--- src/rtl/const_pkg.sv ---
// Shared constants and state encoding for the AXI-Lite MMIO master.
package const_pkg;

    typedef enum logic [2:0] {
        IDLE,
        WR_AW_W,
        WR_B,
        RD_AR,
        RD_R,
        RSP
    } axi_master_state_t;

    localparam logic [1:0] AXI_RESP_OKAY   = 2'b00;
    localparam logic [1:0] AXI_RESP_EXOKAY = 2'b01;
    localparam logic [1:0] AXI_RESP_SLVERR = 2'b10;
    localparam logic [1:0] AXI_RESP_DECERR = 2'b11;

endpackage

--- src/rtl/axi_lite_mmio_master_if.sv ---
// AXI4-Lite bus bundle between the MMIO master and an attached slave.
interface axi_lite_mmio_master_if;

    logic [31:0] awaddr;
    logic [2:0]  awprot;
    logic        awvalid;
    logic        awready;
    logic [31:0] wdata;
    logic [3:0]  wstrb;
    logic        wvalid;
    logic        wready;
    logic [1:0]  bresp;
    logic        bvalid;
    logic        bready;
    logic [31:0] araddr;
    logic [2:0]  arprot;
    logic        arvalid;
    logic        arready;
    logic [31:0] rdata;
    logic [1:0]  rresp;
    logic        rvalid;
    logic        rready;

    modport master (
        output awaddr, awprot, awvalid, input awready,
        output wdata, wstrb, wvalid, input wready,
        input bresp, bvalid, output bready,
        output araddr, arprot, arvalid, input arready,
        input rdata, rresp, rvalid, output rready
    );

    modport slave (
        input awaddr, awprot, awvalid, output awready,
        input wdata, wstrb, wvalid, output wready,
        output bresp, bvalid, input bready,
        input araddr, arprot, arvalid, output arready,
        output rdata, rresp, rvalid, input rready
    );

endinterface

--- src/rtl/axi_lite_mmio_master.sv ---
// Single-outstanding AXI4-Lite master turning simple req/rsp commands
// into one AXI write or read transaction each.
module axi_lite_mmio_master
    import const_pkg::*;
#(
    parameter logic [2:0] AWPROT_VAL = 3'b000,
    parameter logic [2:0] ARPROT_VAL = 3'b000
) (
    input  logic        aclk,
    input  logic        arst_n,
    input  logic        req_valid,
    output logic        req_ready,
    input  logic        req_write,
    input  logic [31:0] req_addr,
    input  logic [31:0] req_wdata,
    input  logic [3:0]  req_wstrb,
    output logic        rsp_valid,
    input  logic        rsp_ready,
    output logic [31:0] rsp_rdata,
    output logic [1:0]  rsp_resp,
    output logic        rsp_write,
    axi_lite_mmio_master_if.master M_AXI,
    output logic        busy
);

    axi_master_state_t state_q, state_d;
    logic [31:0] addr_q, addr_d;
    logic [31:0] wdata_q, wdata_d;
    logic [3:0]  wstrb_q, wstrb_d;
    logic        write_q, write_d;
    logic        awvalid_q, awvalid_d;
    logic        wvalid_q, wvalid_d;
    logic        arvalid_q, arvalid_d;
    logic [31:0] rdata_q, rdata_d;
    logic [1:0]  resp_q, resp_d;
    logic        rsp_write_q, rsp_write_d;

    always_ff @(posedge aclk or negedge arst_n) begin
        if (!arst_n) begin
            state_q     <= IDLE;
            addr_q      <= '0;
            wdata_q     <= '0;
            wstrb_q     <= '0;
            write_q     <= 1'b0;
            awvalid_q   <= 1'b0;
            wvalid_q    <= 1'b0;
            arvalid_q   <= 1'b0;
            rdata_q     <= '0;
            resp_q      <= AXI_RESP_OKAY;
            rsp_write_q <= 1'b0;
        end else begin
            state_q     <= state_d;
            addr_q      <= addr_d;
            wdata_q     <= wdata_d;
            wstrb_q     <= wstrb_d;
            write_q     <= write_d;
            awvalid_q   <= awvalid_d;
            wvalid_q    <= wvalid_d;
            arvalid_q   <= arvalid_d;
            rdata_q     <= rdata_d;
            resp_q      <= resp_d;
            rsp_write_q <= rsp_write_d;
        end
    end

    always_comb begin
        state_d     = state_q;
        addr_d      = addr_q;
        wdata_d     = wdata_q;
        wstrb_d     = wstrb_q;
        write_d     = write_q;
        awvalid_d   = awvalid_q;
        wvalid_d    = wvalid_q;
        arvalid_d   = arvalid_q;
        rdata_d     = rdata_q;
        resp_d      = resp_q;
        rsp_write_d = rsp_write_q;
        unique case (state_q)
            IDLE: begin
                if (req_valid) begin
                    addr_d  = req_addr;
                    wdata_d = req_wdata;
                    wstrb_d = req_wstrb;
                    write_d = req_write;
                    if (req_write) begin
                        state_d   = WR_AW_W;
                        awvalid_d = 1'b1;
                        wvalid_d  = 1'b1;
                    end else begin
                        state_d   = RD_AR;
                        arvalid_d = 1'b1;
                    end
                end
            end
            WR_AW_W: begin
                // AW and W complete independently; leave once both are done
                if (awvalid_q && M_AXI.awready) awvalid_d = 1'b0;
                if (wvalid_q && M_AXI.wready) wvalid_d = 1'b0;
                if (!awvalid_d && !wvalid_d) state_d = WR_B;
            end
            WR_B: begin
                if (M_AXI.bvalid) begin
                    resp_d      = M_AXI.bresp;
                    rdata_d     = '0;
                    rsp_write_d = write_q;
                    state_d     = RSP;
                end
            end
            RD_AR: begin
                if (M_AXI.arready) begin
                    arvalid_d = 1'b0;
                    state_d   = RD_R;
                end
            end
            RD_R: begin
                if (M_AXI.rvalid) begin
                    rdata_d     = M_AXI.rdata;
                    resp_d      = M_AXI.rresp;
                    rsp_write_d = write_q;
                    state_d     = RSP;
                end
            end
            RSP: begin
                if (rsp_ready) state_d = IDLE;
            end
            default: state_d = IDLE;
        endcase
    end

    assign req_ready = (state_q == IDLE);
    assign busy      = (state_q != IDLE);
    assign rsp_valid = (state_q == RSP);
    assign rsp_rdata = rdata_q;
    assign rsp_resp  = resp_q;
    assign rsp_write = rsp_write_q;

    assign M_AXI.awaddr  = addr_q;
    assign M_AXI.awprot  = AWPROT_VAL;
    assign M_AXI.awvalid = awvalid_q;
    assign M_AXI.wdata   = wdata_q;
    assign M_AXI.wstrb   = wstrb_q;
    assign M_AXI.wvalid  = wvalid_q;
    assign M_AXI.bready  = (state_q == WR_B);
    assign M_AXI.araddr  = addr_q;
    assign M_AXI.arprot  = ARPROT_VAL;
    assign M_AXI.arvalid = arvalid_q;
    assign M_AXI.rready  = (state_q == RD_R);

endmodule

--- src/flat_wrapper.sv ---
// flat-port wrapper written by rule: the top's interface ports become plain ports
module axi_lite_mmio_master_flat import const_pkg::*;
#(
    parameter logic [2:0] AWPROT_VAL = 3'b000,
    parameter logic [2:0] ARPROT_VAL = 3'b000
)
  (aclk, arst_n, req_valid, req_ready, req_write, req_addr, req_wdata, req_wstrb, rsp_valid, rsp_ready, rsp_rdata, rsp_resp, rsp_write, busy, M_AXI_awaddr, M_AXI_awprot, M_AXI_awvalid, M_AXI_awready, M_AXI_wdata, M_AXI_wstrb, M_AXI_wvalid, M_AXI_wready, M_AXI_bresp, M_AXI_bvalid, M_AXI_bready, M_AXI_araddr, M_AXI_arprot, M_AXI_arvalid, M_AXI_arready, M_AXI_rdata, M_AXI_rresp, M_AXI_rvalid, M_AXI_rready);
  axi_lite_mmio_master_if M_AXI_i ();
  input  logic aclk;
  input  logic arst_n;
  input  logic req_valid;
  output logic req_ready;
  input  logic req_write;
  input  logic [31:0] req_addr;
  input  logic [31:0] req_wdata;
  input  logic [3:0] req_wstrb;
  output logic rsp_valid;
  input  logic rsp_ready;
  output logic [31:0] rsp_rdata;
  output logic [1:0] rsp_resp;
  output logic rsp_write;
  output logic busy;
  output wire logic [$bits(M_AXI_i.awaddr)-1:0] M_AXI_awaddr;
  output wire logic [$bits(M_AXI_i.awprot)-1:0] M_AXI_awprot;
  output wire logic [$bits(M_AXI_i.awvalid)-1:0] M_AXI_awvalid;
  input wire logic [$bits(M_AXI_i.awready)-1:0] M_AXI_awready;
  output wire logic [$bits(M_AXI_i.wdata)-1:0] M_AXI_wdata;
  output wire logic [$bits(M_AXI_i.wstrb)-1:0] M_AXI_wstrb;
  output wire logic [$bits(M_AXI_i.wvalid)-1:0] M_AXI_wvalid;
  input wire logic [$bits(M_AXI_i.wready)-1:0] M_AXI_wready;
  input wire logic [$bits(M_AXI_i.bresp)-1:0] M_AXI_bresp;
  input wire logic [$bits(M_AXI_i.bvalid)-1:0] M_AXI_bvalid;
  output wire logic [$bits(M_AXI_i.bready)-1:0] M_AXI_bready;
  output wire logic [$bits(M_AXI_i.araddr)-1:0] M_AXI_araddr;
  output wire logic [$bits(M_AXI_i.arprot)-1:0] M_AXI_arprot;
  output wire logic [$bits(M_AXI_i.arvalid)-1:0] M_AXI_arvalid;
  input wire logic [$bits(M_AXI_i.arready)-1:0] M_AXI_arready;
  input wire logic [$bits(M_AXI_i.rdata)-1:0] M_AXI_rdata;
  input wire logic [$bits(M_AXI_i.rresp)-1:0] M_AXI_rresp;
  input wire logic [$bits(M_AXI_i.rvalid)-1:0] M_AXI_rvalid;
  output wire logic [$bits(M_AXI_i.rready)-1:0] M_AXI_rready;
  assign M_AXI_awaddr = M_AXI_i.awaddr;
  assign M_AXI_awprot = M_AXI_i.awprot;
  assign M_AXI_awvalid = M_AXI_i.awvalid;
  assign M_AXI_i.awready = M_AXI_awready;
  assign M_AXI_wdata = M_AXI_i.wdata;
  assign M_AXI_wstrb = M_AXI_i.wstrb;
  assign M_AXI_wvalid = M_AXI_i.wvalid;
  assign M_AXI_i.wready = M_AXI_wready;
  assign M_AXI_i.bresp = M_AXI_bresp;
  assign M_AXI_i.bvalid = M_AXI_bvalid;
  assign M_AXI_bready = M_AXI_i.bready;
  assign M_AXI_araddr = M_AXI_i.araddr;
  assign M_AXI_arprot = M_AXI_i.arprot;
  assign M_AXI_arvalid = M_AXI_i.arvalid;
  assign M_AXI_i.arready = M_AXI_arready;
  assign M_AXI_i.rdata = M_AXI_rdata;
  assign M_AXI_i.rresp = M_AXI_rresp;
  assign M_AXI_i.rvalid = M_AXI_rvalid;
  assign M_AXI_rready = M_AXI_i.rready;
  axi_lite_mmio_master #(.AWPROT_VAL(AWPROT_VAL), .ARPROT_VAL(ARPROT_VAL)) u_core (.aclk(aclk), .arst_n(arst_n), .req_valid(req_valid), .req_ready(req_ready), .req_write(req_write), .req_addr(req_addr), .req_wdata(req_wdata), .req_wstrb(req_wstrb), .rsp_valid(rsp_valid), .rsp_ready(rsp_ready), .rsp_rdata(rsp_rdata), .rsp_resp(rsp_resp), .rsp_write(rsp_write), .M_AXI(M_AXI_i), .busy(busy));
endmodule
--- config.mk ---
export PLATFORM = asap7
export DESIGN_NAME = axi_lite_mmio_master_flat
export DESIGN_NICKNAME = d
export VERILOG_FILES = /design/src/rtl/const_pkg.sv /design/src/rtl/axi_lite_mmio_master_if.sv /design/src/rtl/axi_lite_mmio_master.sv /design/src/flat_wrapper.sv
export SDC_FILE = /design/constraint.sdc
export NUM_CORES = 1
export LEC_CHECK = 0
export ABC_CLOCK_PERIOD_IN_PS = 180
export BUFFER_PORTS_ARGS = -buffer_cell BUFx2_ASAP7_75t_R
export CAP_MARGIN = 20
export CORE_UTILIZATION = 44
export CORNER = BC
export CTS_CLUSTER_DIAMETER = 50
export CTS_CLUSTER_SIZE = 20
export DETAILED_ROUTE_END_ITERATION = 12
export HOLD_SLACK_MARGIN = 10.0
export PLACE_DENSITY = 0.76
export SYNTH_ARGS = -nofsm -noshare
export SYNTH_HDL_FRONTEND = slang
export SYNTH_SLANG_ARGS = --single-unit
export TNS_END_PERCENT = 20
--- constraint.sdc ---
# times in ps, capacitances in fF
create_clock -name aclk -period 180 [get_ports aclk]
set_input_delay 18 -clock aclk [delete_from_list [all_inputs] [get_ports aclk]]
set_output_delay 18 -clock aclk [all_outputs]
set_load 0.5 [all_outputs]
; ---- Word-level counts from Yosys, hierarchy flattened
; Index checks and enable logic that the tools add are counted.
[word_totals]
ramBits = 0
output_inout_bits = 149
latchBits = 0
mem_count = 0
in_bits = 114
word_cells = 68
romBits = 0
register_bits = 110
[classes]
n_shift = 0
mul = 0
n_eq_ne = 13
div_mod_pow = 0
addsub = 0
magnitude_cmp = 0
mux = 29
reduce_logical = 15
n_bitwise = 0
[ops]
columns = op, n
row1 = $mux W32, 2
row2 = $pmux W32 S2, 1
row3 = $mux W3, 6
row4 = $pmux W3 S6, 1
row5 = $mux W1, 11
row6 = $ne A2 B2 Y1 const B, 5
row7 = $pmux W1 S2, 4
row8 = $eq A3 B2 Y1 const B, 2
row9 = $eq A3 B3 Y1 const B, 2
row10 = $mux W2, 3
row11 = $ne A2 B1 Y1 const B, 3
row12 = $reduce_and A3 Y1, 2
row13 = $reduce_and A6 Y1, 1
row14 = $reduce_bool A2 Y1, 3
row15 = $pmux W2 S2, 1
row16 = $reduce_and A4 Y1, 1
row17 = $eq A3 B1 Y1 const B, 1
row18 = $logic_and A1 B1 Y1, 3
row19 = $logic_not A3 Y1, 1
row20 = $reduce_bool A3 Y1, 1
row21 = $logic_not A1 Y1, 2
row22 = $reduce_and A2 Y1, 1

; ---- Longest topological paths before layout
; Gate-level depths: netlist (run 1).
[logic_depth]
depth_word = 7
depth_mapped = 8
ltp_nobuf = 5

; ---- Worst setup path before layout (run 1)
; No wires, ideal clock.
[synth_path]
path_type = register -> register
startpoint = register u_core.state_q[0]
endpoint = register u_core.state_q[2]
required_time_ps = 164.9
period_less_slack_ps = 186.5
setup_slack_ps = -6.5
setup_ps = 15.1
path_stages_with_launch = 6
path_buffers = 0
t_arrival_ps = 171.4
cell_sequence = DFFASRHQNx1 -> INVx2 -> OR4x1 -> OA211x2 -> OA211x2 -> AOI21x1
[synth_via]
elab_chain_cells = 3
elab_cells_between_ends = 14
cone_classes = eq/ne (11) / mux (1) / reduce/logical (2)
[synth_rtl]
columns = item, line_no
row1 = start: declaration, axi_lite_mmio_master.sv:26  ; axi_master_state_t state_q, state_d;
row2 = start signal: assignment, axi_lite_mmio_master.sv:52  ; state_q <= state_d;
row3 = $eq A3 B1 Y1 (tied with other cells), axi_lite_mmio_master.sv:78  ; unique case (state_q)
row4 = $ne A2 B1 Y1 (no line) / $ne A2 B2 Y1 (equally long branches), n/a
row5 = $reduce_and A6 Y1 (no line), n/a
; Several ways; a longest one is shown, not always the timed one.
; A chain may end at the register's enable or synchronous reset.

; ---- Final worst setup path (run 1)
[layout_path]
startpoint = register u_core.state_q[1]
endpoint = register u_core.wstrb_q[0] (netlist: u_core.M_AXI.wstrb[0])
[layout_via]
elab_chain_cells = 2
[layout_rtl]
columns = item, line_no
row1 = $logic_not A3 Y1, axi_lite_mmio_master.sv:78
row2 = $reduce_and A2 Y1 (no line), n/a
row3 = end signal: assignment, axi_lite_mmio_master.sv:55  ; wstrb_q <= wstrb_d;
row4 = end: declaration, axi_lite_mmio_master.sv:29  ; logic [3:0] wstrb_q, wstrb_d;
; No other way between the ends.

==> results of run 1 <==
==> flip-flops by register name (all words and copies together), names as in the netlist <==
| name | count |
|---|---|
| u_core.state_q | 3 |
| u_core.M_AXI.wdata | 32 |
| u_core.write_q | 1 |
| u_core.rsp_write | 1 |
| u_core.M_AXI.wstrb | 4 |
| u_core.rsp_rdata | 32 |
| u_core.M_AXI.awvalid | 1 |
| u_core.M_AXI.arvalid | 1 |
| u_core.M_AXI.araddr | 32 |
| u_core.M_AXI.wvalid | 1 |
| u_core.rsp_resp | 2 |
==> layout by cell type, fill, tap and decap left out, types with 5 or more instances in the layout <==
master       Yosys  final
BUFx2           50    610
INVx1          112    111
DFFASRHQNx1    110    110
TIEHIx1          1    110
NOR2x1          71     71
AO21x1          71     71
AO22x1          32     32
BUFx3            5     23
BUFx6f           7     11
BUFx4            0      9
OA21x2           6      6
TIELOx1          1      6
NAND2x1          6      5
AOI21x1          5      5
==> worst max path at each step <==
stage                                         to  slack (ps)  depth (start not counted)
after floorplan                u_core.state_q[2]          -7                          5
after global placement        u_core.rsp_resp[0]          -4                          8
after detailed placement      u_core.rsp_resp[1]          -6                          8
after CTS                                   busy         -13                          6
after global routing      u_core.M_AXI.wdata[11]         -21                          7
final                      u_core.M_AXI.wstrb[0]         -20                          7
==> worst max-delay path: cells and delay by family (launching register included) <==
kind / cells / cell delay, ps
flip-flops: 1 / 46
AO/OA/AOI/OAI: 1 / 14
AND/OR/NAND/NOR: 3 / 52
buffers and inverters: 3 / 62
==> metal layers <==
layer / global-route usage, % / vias up
M1: - / 2817
M5: 5.50 / 0
M6: 0 / 0
M4: 3.53 / 183
M3: 22.2 / 726
M7: 0 / -
M2: 20.8 / 4038
==> kinds of logic (layout without fill, tap and decap cells) <==
family                 Yosys count  in the layout  share of synthesized area (%)
buffers and inverters          176            780                           14.0
AND/OR/NAND/NOR                 92             92                           11.3
flip-flops                     110            110                           57.2
other                            2            116                          0.120
AO/OA/AOI/OAI                  123            123                           17.4
==> stage by stage <==
| stage | TNS [ps] | hold slack [ps] | total power, mW | util [%] | worst slack, ps |
|---|---|---|---|---|---|
| after floorplan | -82.9 | 1.10 | 3.41 | - | -6.51 |
| after global placement | -80.0 | 22.6 | 4.18 | 59.9 | -4.32 |
| after detailed placement | -121 | 22.5 | 4.21 | 59.9 | -5.76 |
| after CTS | -223 | -23.0 | 4.91 | 70.6 | -13.3 |
| after global routing | -1676 | 9.97 | 5.34 | 78.8 | -21.2 |
| final | -1122 | 12.4 | 5.19 | 78.8 | -20.3 |
==> area by class of cell <==
type / count / share of cell area (%)
repair buffers: 651 / 39.2
flip-flops and latches: 110 / 32.6
multi-input cells: 215 / 16.5
tie cells: 116 / 3.97
inverters: 113 / 3.89
well taps: 94 / 2.14
clock buffers: 10 / 0.855
clock inverters: 6 / 0.843
==> where the power goes <==
group          total (mW)  internal (mW)  switching, mW
clock               0.523          0.178          0.346
sequential           1.84           1.54          0.298
combinational        2.82           1.60           1.22
==> what timing repair did <==
item                                    in CTS  in global routing
resized for setup                           12                  3
endpoints found under the setup margin     106                113
hold buffers                               191                165
setup buffers                                7                  2
pin swaps                                    8                  9
gates cloned                                 1                  4
endpoints found under the hold margin      207                109
==> impl_metrics.toml, run 1 <==
[power_and_ir_drop]
powerDensity_nw_per_um2 = 40500
worst_ir_drop_vdd_uv = 10700
power_leakage_nw = 60.3

[drt]
detail-route-antenna-nets = 0
top_layer = "M5"
drt_iter0_drc = 172
drcViolationCount = 0
vias = 7764
firstDrtPassIters = 4
wl_per_cell_um = 1.89
wl_m4_um = 261
wl_m3_mm = 1.34
wirelength_m2_um = 722
vias_per_cell = 5.90
drt-total-wl_mm = 2.49

[setup_path]
r2r-end = "u_core.M_AXI.wstrb[0]"
cp.arrival_ps = 238
crit_fanout = 18
critPathSlowestCell = "DFFASRHQNx1"
cp.required_ps = 217
path_class = "reg -> reg"
worstPathCellList = "BUFx3, BUFx6f, AND3x4, AND2x4, BUFx24, NOR2x1, AO21x1"
r2r_slack_ps = -20
crit_path_start = "u_core.state_q[1]"
critPathMaxStageDelay_ps = 46
rr_worst_depth = 7
r2r-start = "u_core.state_q[1]"
startpoint_type = "flop"
cp-end-kind = "flop"

[timing]
rsz0062_at_grt = "true"
post-route-period-util_pct = 111
slew_viol_final = 0
fmax_mhz = 4990
relSlewSlack_pct = 75.0
setup_viol = 113
tightest_slew_ps = 79.9
timing.final.ws_setup_ps = -20.3
finalHoldViolCount = 0
clock_skew_ps = 3.85
period_minus_slack_ps = 200

[logic_synthesis]
syn_avg_cell_area_um2 = 0.145
synth_common_cells = "INVx1, DFFASRHQNx1, AO21x1, NOR2x1, BUFx2"
synth_cell_types = 28
synth_ff_type = "DFFASRHQNx1"
ys.warnings.count = 1
synth_top_area_cell = "DFFASRHQNx1"
yosysSeqAreaShare_pct = 57.2
synth_top_area_share_pct = 57.2
netlist_instances = 503
ys_seq_elements = 110
synthesis.area_um2 = 72.9
synth.most_common_cell = "INVx1"
ys_async_sr_fraction_pct = 100
synth_area_leaders = "DFFASRHQNx1, AO21x1, NOR2x1"

[cells_and_area]
n_antenna_cell = 0
final_cells = 1315
multi_input_area_um2 = 21.1
n_fill_cell = 639
drive_above_1_share_pct = 56.3
layout.nets = 1330
seq_area_um2 = 41.7
areaGrowthSynthToFinish_pct = 75.5
fin_area_um2 = 128

[flow_run]
drv_cap = 0

[run_status]
violations = "setup timing"
outcome = "complete, but fails checks"

[clocking]
cts_htree_levels = 3
cts_tree = "done"
clock-root-buffer = "BUFx4"
clk_pin_slew_ps = 26
cts.path.max_buffers = 2
clock_latency_ps = 51
cts_buffers = 9
clock_sinks = 110

[floorplanning]
die_x_um = 14.9
initial_core_util_pct = 44.9
ioPinCount = 263
die_area_um2 = 221
core_um2 = 162
fp-row-count = 47
fp.dieH_um = 14.9

[global_route]
gr-total-overflow = 0
first_global_vias = 6466
grt_pass1_wl_mm = 3.05
grt_max_degree = 41
grt_usage_pct = 10.6

[hold_path]
holdPathStages = 5
hold_start = "req_wdata[4]"
hp-class = "in -> reg"
hold-path-endpoint = "u_core.M_AXI.wdata[4]"

[placement]
dpl.hpwl_mm = 1.34
placed_area_um2 = 97.3
gp_congestion = 0.570
io_buffers = 256
place_inst = 929
(Power assumes the default switching activity.)
==> run 2, diff against run 1 <==
CORE_MARGIN = 1.2   (was default)
==> run 2 against run 1 <==
  * The flow still finishes with violations (setup timing)
  * First-iteration DRC count is 18% lower
  * Clock skew is 0.65 ps lower
  * Via count is 4.5% lower
  * Highest routed layer is now M7
==> impl_metrics.toml, run 2 (same netlist as run 1, synthesis figures left out) <==
[run_status]
outcome = "complete, but fails checks"
violations = "setup timing"

[setup_path]
path_class = "reg -> reg"
cp-end-kind = "flop"
cp.arrival_ps = 235
crit_fanout = 7
startpoint_type = "flop"
cp.required_ps = 217

[power_and_ir_drop]
power_leakage_nw = 59.7
powerDensity_nw_per_um2 = 41400
worst_ir_drop_vdd_uv = 11500
total_power_mw = 5.20

[drt]
drt_iter0_drc = 141
drcViolationCount = 0
wl_m3_mm = 1.26
drt-total-wl_mm = 2.40
firstDrtPassIters = 4
detail-route-antenna-nets = 0
vias = 7417
wl_m4_um = 280
wl_per_cell_um = 1.87
vias_per_cell = 5.76
wirelength_m2_um = 692

[placement]
place_worst_setup_slack_ps = -1.78
gp_congestion = 0.587
placed_area_um2 = 97.4
dpl.hpwl_mm = 1.41
io_buffers = 256

[timing]
clock_skew_ps = 3.19
timing.final.ws_setup_ps = -17.6
fmax_mhz = 5060
post-route-period-util_pct = 110
setup_viol = 112
relSlewSlack_pct = 78.2
slew_viol_final = 0
rsz0062_at_grt = "true"
finalHoldViolCount = 0
setup_tns_ps = -1154
tightest_slew_ps = 69.6
period_minus_slack_ps = 198

[clocking]
clock_sinks = 110
clock_latency_ps = 49
cts_tree = "done"
cts_buffers = 9
cts_htree_levels = 3
clock-root-buffer = "BUFx4"
clk_pin_slew_ps = 23
cts.path.max_buffers = 2

[floorplanning]
ioPinCount = 263
core_um2 = 162
die_area_um2 = 233
fp-row-count = 47
die_x_um = 15.3
initial_core_util_pct = 44.9
fp.dieH_um = 15.3

[flow_run]
drv_cap = 0

[cells_and_area]
layout.nets = 1302
drive_above_1_share_pct = 55.5
areaGrowthSynthToFinish_pct = 72.5
layout_common_cells = "BUFx2, INVx1, DFFASRHQNx1, TIEHIx1"
layout_commonest_cell = "BUFx2"
n_fill_cell = 623
fin_area_um2 = 126
n_antenna_cell = 0

[global_route]
grt_max_degree = 33
gr-total-overflow = 0
grt_pass1_wl_mm = 3.14
grt_usage_pct = 10.4
first_global_vias = 6663

[hold_path]
hp-class = "in -> reg"
## run 2: stage by stage
step / hold slack (ps) / utilization (%) / cells
floorplan: 1.10 / - / 617
global placement: 31.5 / 59.9 / 933
detailed placement: 31.7 / 59.9 / 933
CTS: -21.4 / 70.6 / 1148
global route: 11.1 / 77.4 / 1287
finish: 13.4 / 77.4 / 1287
## run 2: worst max-delay path: stages, from the launching register on
cell and delay (ps):
DFFASRHQNx1 48, BUFx6f 17, BUFx3 14, OR3x1 26, NAND3x1 30, BUFx2 27, AO22x1 21
## run 2: repair_timing
item | in CTS | in global routing
hold buffers | 193 | 129
hold endpoints to repair | 129 | 108
setup endpoints to repair | 77 | 113
setup buffers | 5 | 5
gates cloned | 1 | 5
resized for setup | 14 | 17
pin swaps | 9 | 6
## run 2: final cells by class
class	instances	area, um2	area share (%)
clock inverters	1	0.0875	0.0696
multi-input cells	215	21.2	16.8
tie cells	116	5.07	4.04
inverters	113	4.99	3.97
repair buffers	623	48.0	38.2
flip-flops and latches	110	41.7	33.2
well taps	94	2.74	2.18
clock buffers	15	1.98	1.58
## run 2: power breakdown
group	total, mW	internal, mW	switching (mW)
logic	2.80	1.59	1.21
registers	1.83	1.54	0.291
clock network	0.572	0.280	0.292
## run 2: path summary, 6_finish.rpt
path                       slack, ps                      end              start  cells after the start
setup reg to reg                 -18     u_core.rsp_rdata[19]  u_core.state_q[1]                      6
hold / removal                    13     u_core.rsp_rdata[15]    M_AXI_rdata[15]                      5
min in group asynchronous         22      u_core.rsp_rdata[9]             arst_n                      5
max in group asynchronous        124  u_core.M_AXI.araddr[25]             arst_n                      5
hold reg to reg                   40         u_core.rsp_write   u_core.rsp_write                      1
setup / recovery                 -18     u_core.rsp_rdata[19]  u_core.state_q[1]                      6
## run 2: per-layer routing
| layer | vias up | share of wire, % | global-route usage, % |
|---|---|---|---|
| M1 | 2761 | - | - |
| M2 | 3828 | 29 | 20.2 |
| M3 | 643 | 52 | 22.2 |
| M4 | 181 | 12 | 3.41 |
| M5 | 2 | 7.0 | 5.14 |
| M6 | 2 | 0 | 0 |
| M7 | - | 0.17 | 0.173 |
==> run 3, diff against run 2 <==
CORE_UTILIZATION = 45   (was 44)
CTS_BUF_LIST = BUFx4_ASAP7_75t_R   (was default)
PLACE_DENSITY = 0.78   (was 0.76)
TNS_END_PERCENT = default   (was 20)
==> run 3 against run 2 <==
  * The flow still finishes with violations (setup timing)
  * Register-to-register slack improved by 2 ps
  * Clock skew increased by 0.67 ps
  * Total power increased by 6.9%
  * Fmax increased by 1.2%
  * Utilization increased by 6.5 points
  * Combinational power increased by 14%
  * First-iteration DRC count increased by 11%
  * Wire length increased by 8.0%
  * Clock power decreased by 20%
  * Critical path type unchanged
  * Critical endpoint is now u_core.state_q[2]
  * Largest cell class unchanged
==> impl_metrics.toml, run 3 (same netlist as run 1, synthesis figures left out) <==
[drt]
firstDrtPassIters = 4
detail-route-antenna-nets = 0
vias_per_cell = 5.97
drt-total-wl_mm = 2.60
wl_per_cell_um = 1.99
drcViolationCount = 0
drt_iter0_drc = 157
vias = 7790

[timing]
rsz0062_at_grt = "true"
clock_skew_ps = 3.86
finalHoldViolCount = 0
tightest_slew_ps = 66.8
timing.final.ws_setup_ps = -15.4
post-route-period-util_pct = 109
relSlewSlack_pct = 79.1
period_minus_slack_ps = 195
setup_viol = 112
fmax_mhz = 5120
slew_viol_final = 0

[setup_path]
rr_worst_depth = 6
r2r-end = "u_core.state_q[2]"
r2r_slack_ps = -15
cp-end-kind = "flop"
crit_family = "compound AO/OA/AOI/OAI gates"
critPathSlowestCell = "DFFASRHQNx1"
crit_path_start = "u_core.state_q[1]"
cp.depth = 6
crit_fanout = 4
cp.required_ps = 217
worstPathCellList = "BUFx6f, BUFx3, OR3x2, OA211x2, OA211x2, AOI21x1"
crit_top_cell = "OA211x2"
path_class = "reg -> reg"
worstPathBufferInverterCount = 2
startpoint_type = "flop"
r2r-start = "u_core.state_q[1]"
cp.arrival_ps = 233
critPathMaxStageDelay_ps = 49

[floorplanning]
die_x_um = 15.1
ioPinCount = 263
fp.dieH_um = 15.1
die_area_um2 = 229
core_um2 = 157
initial_core_util_pct = 46.4
fp-row-count = 46

[clocking]
clock-root-buffer = "BUFx4"
clock_latency_ps = 50
clock_sinks = 110
cts.path.max_buffers = 2
clk_pin_slew_ps = 23
cts_tree = "done"
cts_buffers = 9
cts_htree_levels = 3

[global_route]
grt_usage_pct = 10.9
first_global_vias = 6525
gr-total-overflow = 0
grt_max_degree = 41
grt_pass1_wl_mm = 3.17

[cells_and_area]
areaGrowthSynthToFinish_pct = 80.7
n_antenna_cell = 0
n_fill_cell = 593
fin_area_um2 = 132
layout_common_cells = "BUFx2, DFFASRHQNx1, TIEHIx1"
drive_above_1_share_pct = 60.0
layout.nets = 1322
layout_commonest_cell = "BUFx2"

[placement]
place_worst_setup_slack_ps = -6.17
dpl.hpwl_mm = 1.41
io_buffers = 256
placed_area_um2 = 96.9
gp_congestion = 0.575

[hold_path]
hp-class = "in -> reg"
hold-path-endpoint = "u_core.state_q[2]"
holdPathStages = 5
hold_start = "rsp_ready"

[power_and_ir_drop]
worst_ir_drop_vdd_uv = 11300
power_leakage_nw = 66.4
powerDensity_nw_per_um2 = 42200

[run_status]
outcome = "complete, but fails checks"
violations = "setup timing"

[flow_run]
drv_cap = 0
run 3: per-stage QoR:
stage	TNS (ps)	util (%)	cells	total power, mW	hold WS (ps)
2_1_floorplan	-84.4	-	617	3.41	1.10
3_5_place_dp	-10.2	61.8	927	4.19	25.8
4_1_cts	-461	72.5	1148	4.83	-21.6
6_report	-1255	83.9	1305	5.56	12.5
3_3_place_gp	-7.26	61.8	927	4.16	25.5
5_1_grt	-1546	83.9	1305	5.73	9.73
run 3: worst max-delay path by stage:
stage                                   end  slack (ps)
after CTS                         rsp_valid         -15
after detailed placement  u_core.state_q[2]          -6
after global routing                   busy         -19
final                     u_core.state_q[2]         -15
after global placement    u_core.state_q[2]          -5
after floorplan           u_core.state_q[2]          -6
run 3: layout make-up:
type | instances | area [um2] | share of cell area, %
clock buffers | 11 | 1.12 | 0.853
clock inverters | 5 | 0.321 | 0.244
inverters | 113 | 5.00 | 3.80
multi-input cells | 218 | 24.2 | 18.4
flip-flops and latches | 110 | 41.7 | 31.7
well taps | 92 | 2.68 | 2.04
tie cells | 116 | 5.07 | 3.85
repair buffers | 640 | 51.6 | 39.2
run 3: report_power, final:
part,internal [mW],total [mW],switching [mW]
sequential,1.54,1.91,0.367
clock,0.158,0.458,0.300
combinational,1.86,3.19,1.34
total,3.56,5.56,2.00
run 3: timing repair:
action | 4_1_cts | 5_1_grt
pin swaps | 5 | 38
setup buffers | 10 | 11
hold buffers | 193 | 130
gates cloned | 2 | 16
gates resized for setup | 10 | 107
endpoints found under the setup margin | 37 | 113
hold endpoints to repair | 163 | 108
run 3: per-layer routing:
layer / track usage, % / vias up / wire [um]
M1: - / 2803 / -
M2: 21.9 / 4029 / 731
M3: 22.4 / 746 / 1370
M4: 3.00 / 212 / 287
M5: 6.12 / 0 / 204
M6: 0 / 0 / 0
M7: 0 / - / 0
run 3: worst reg2reg max path, stage delays in order (launching register included):
cell         delay, ps
DFFASRHQNx1         49
BUFx6f              18
BUFx3               15
OR3x2               29
OA211x2             34
OA211x2             30
AOI21x1              9
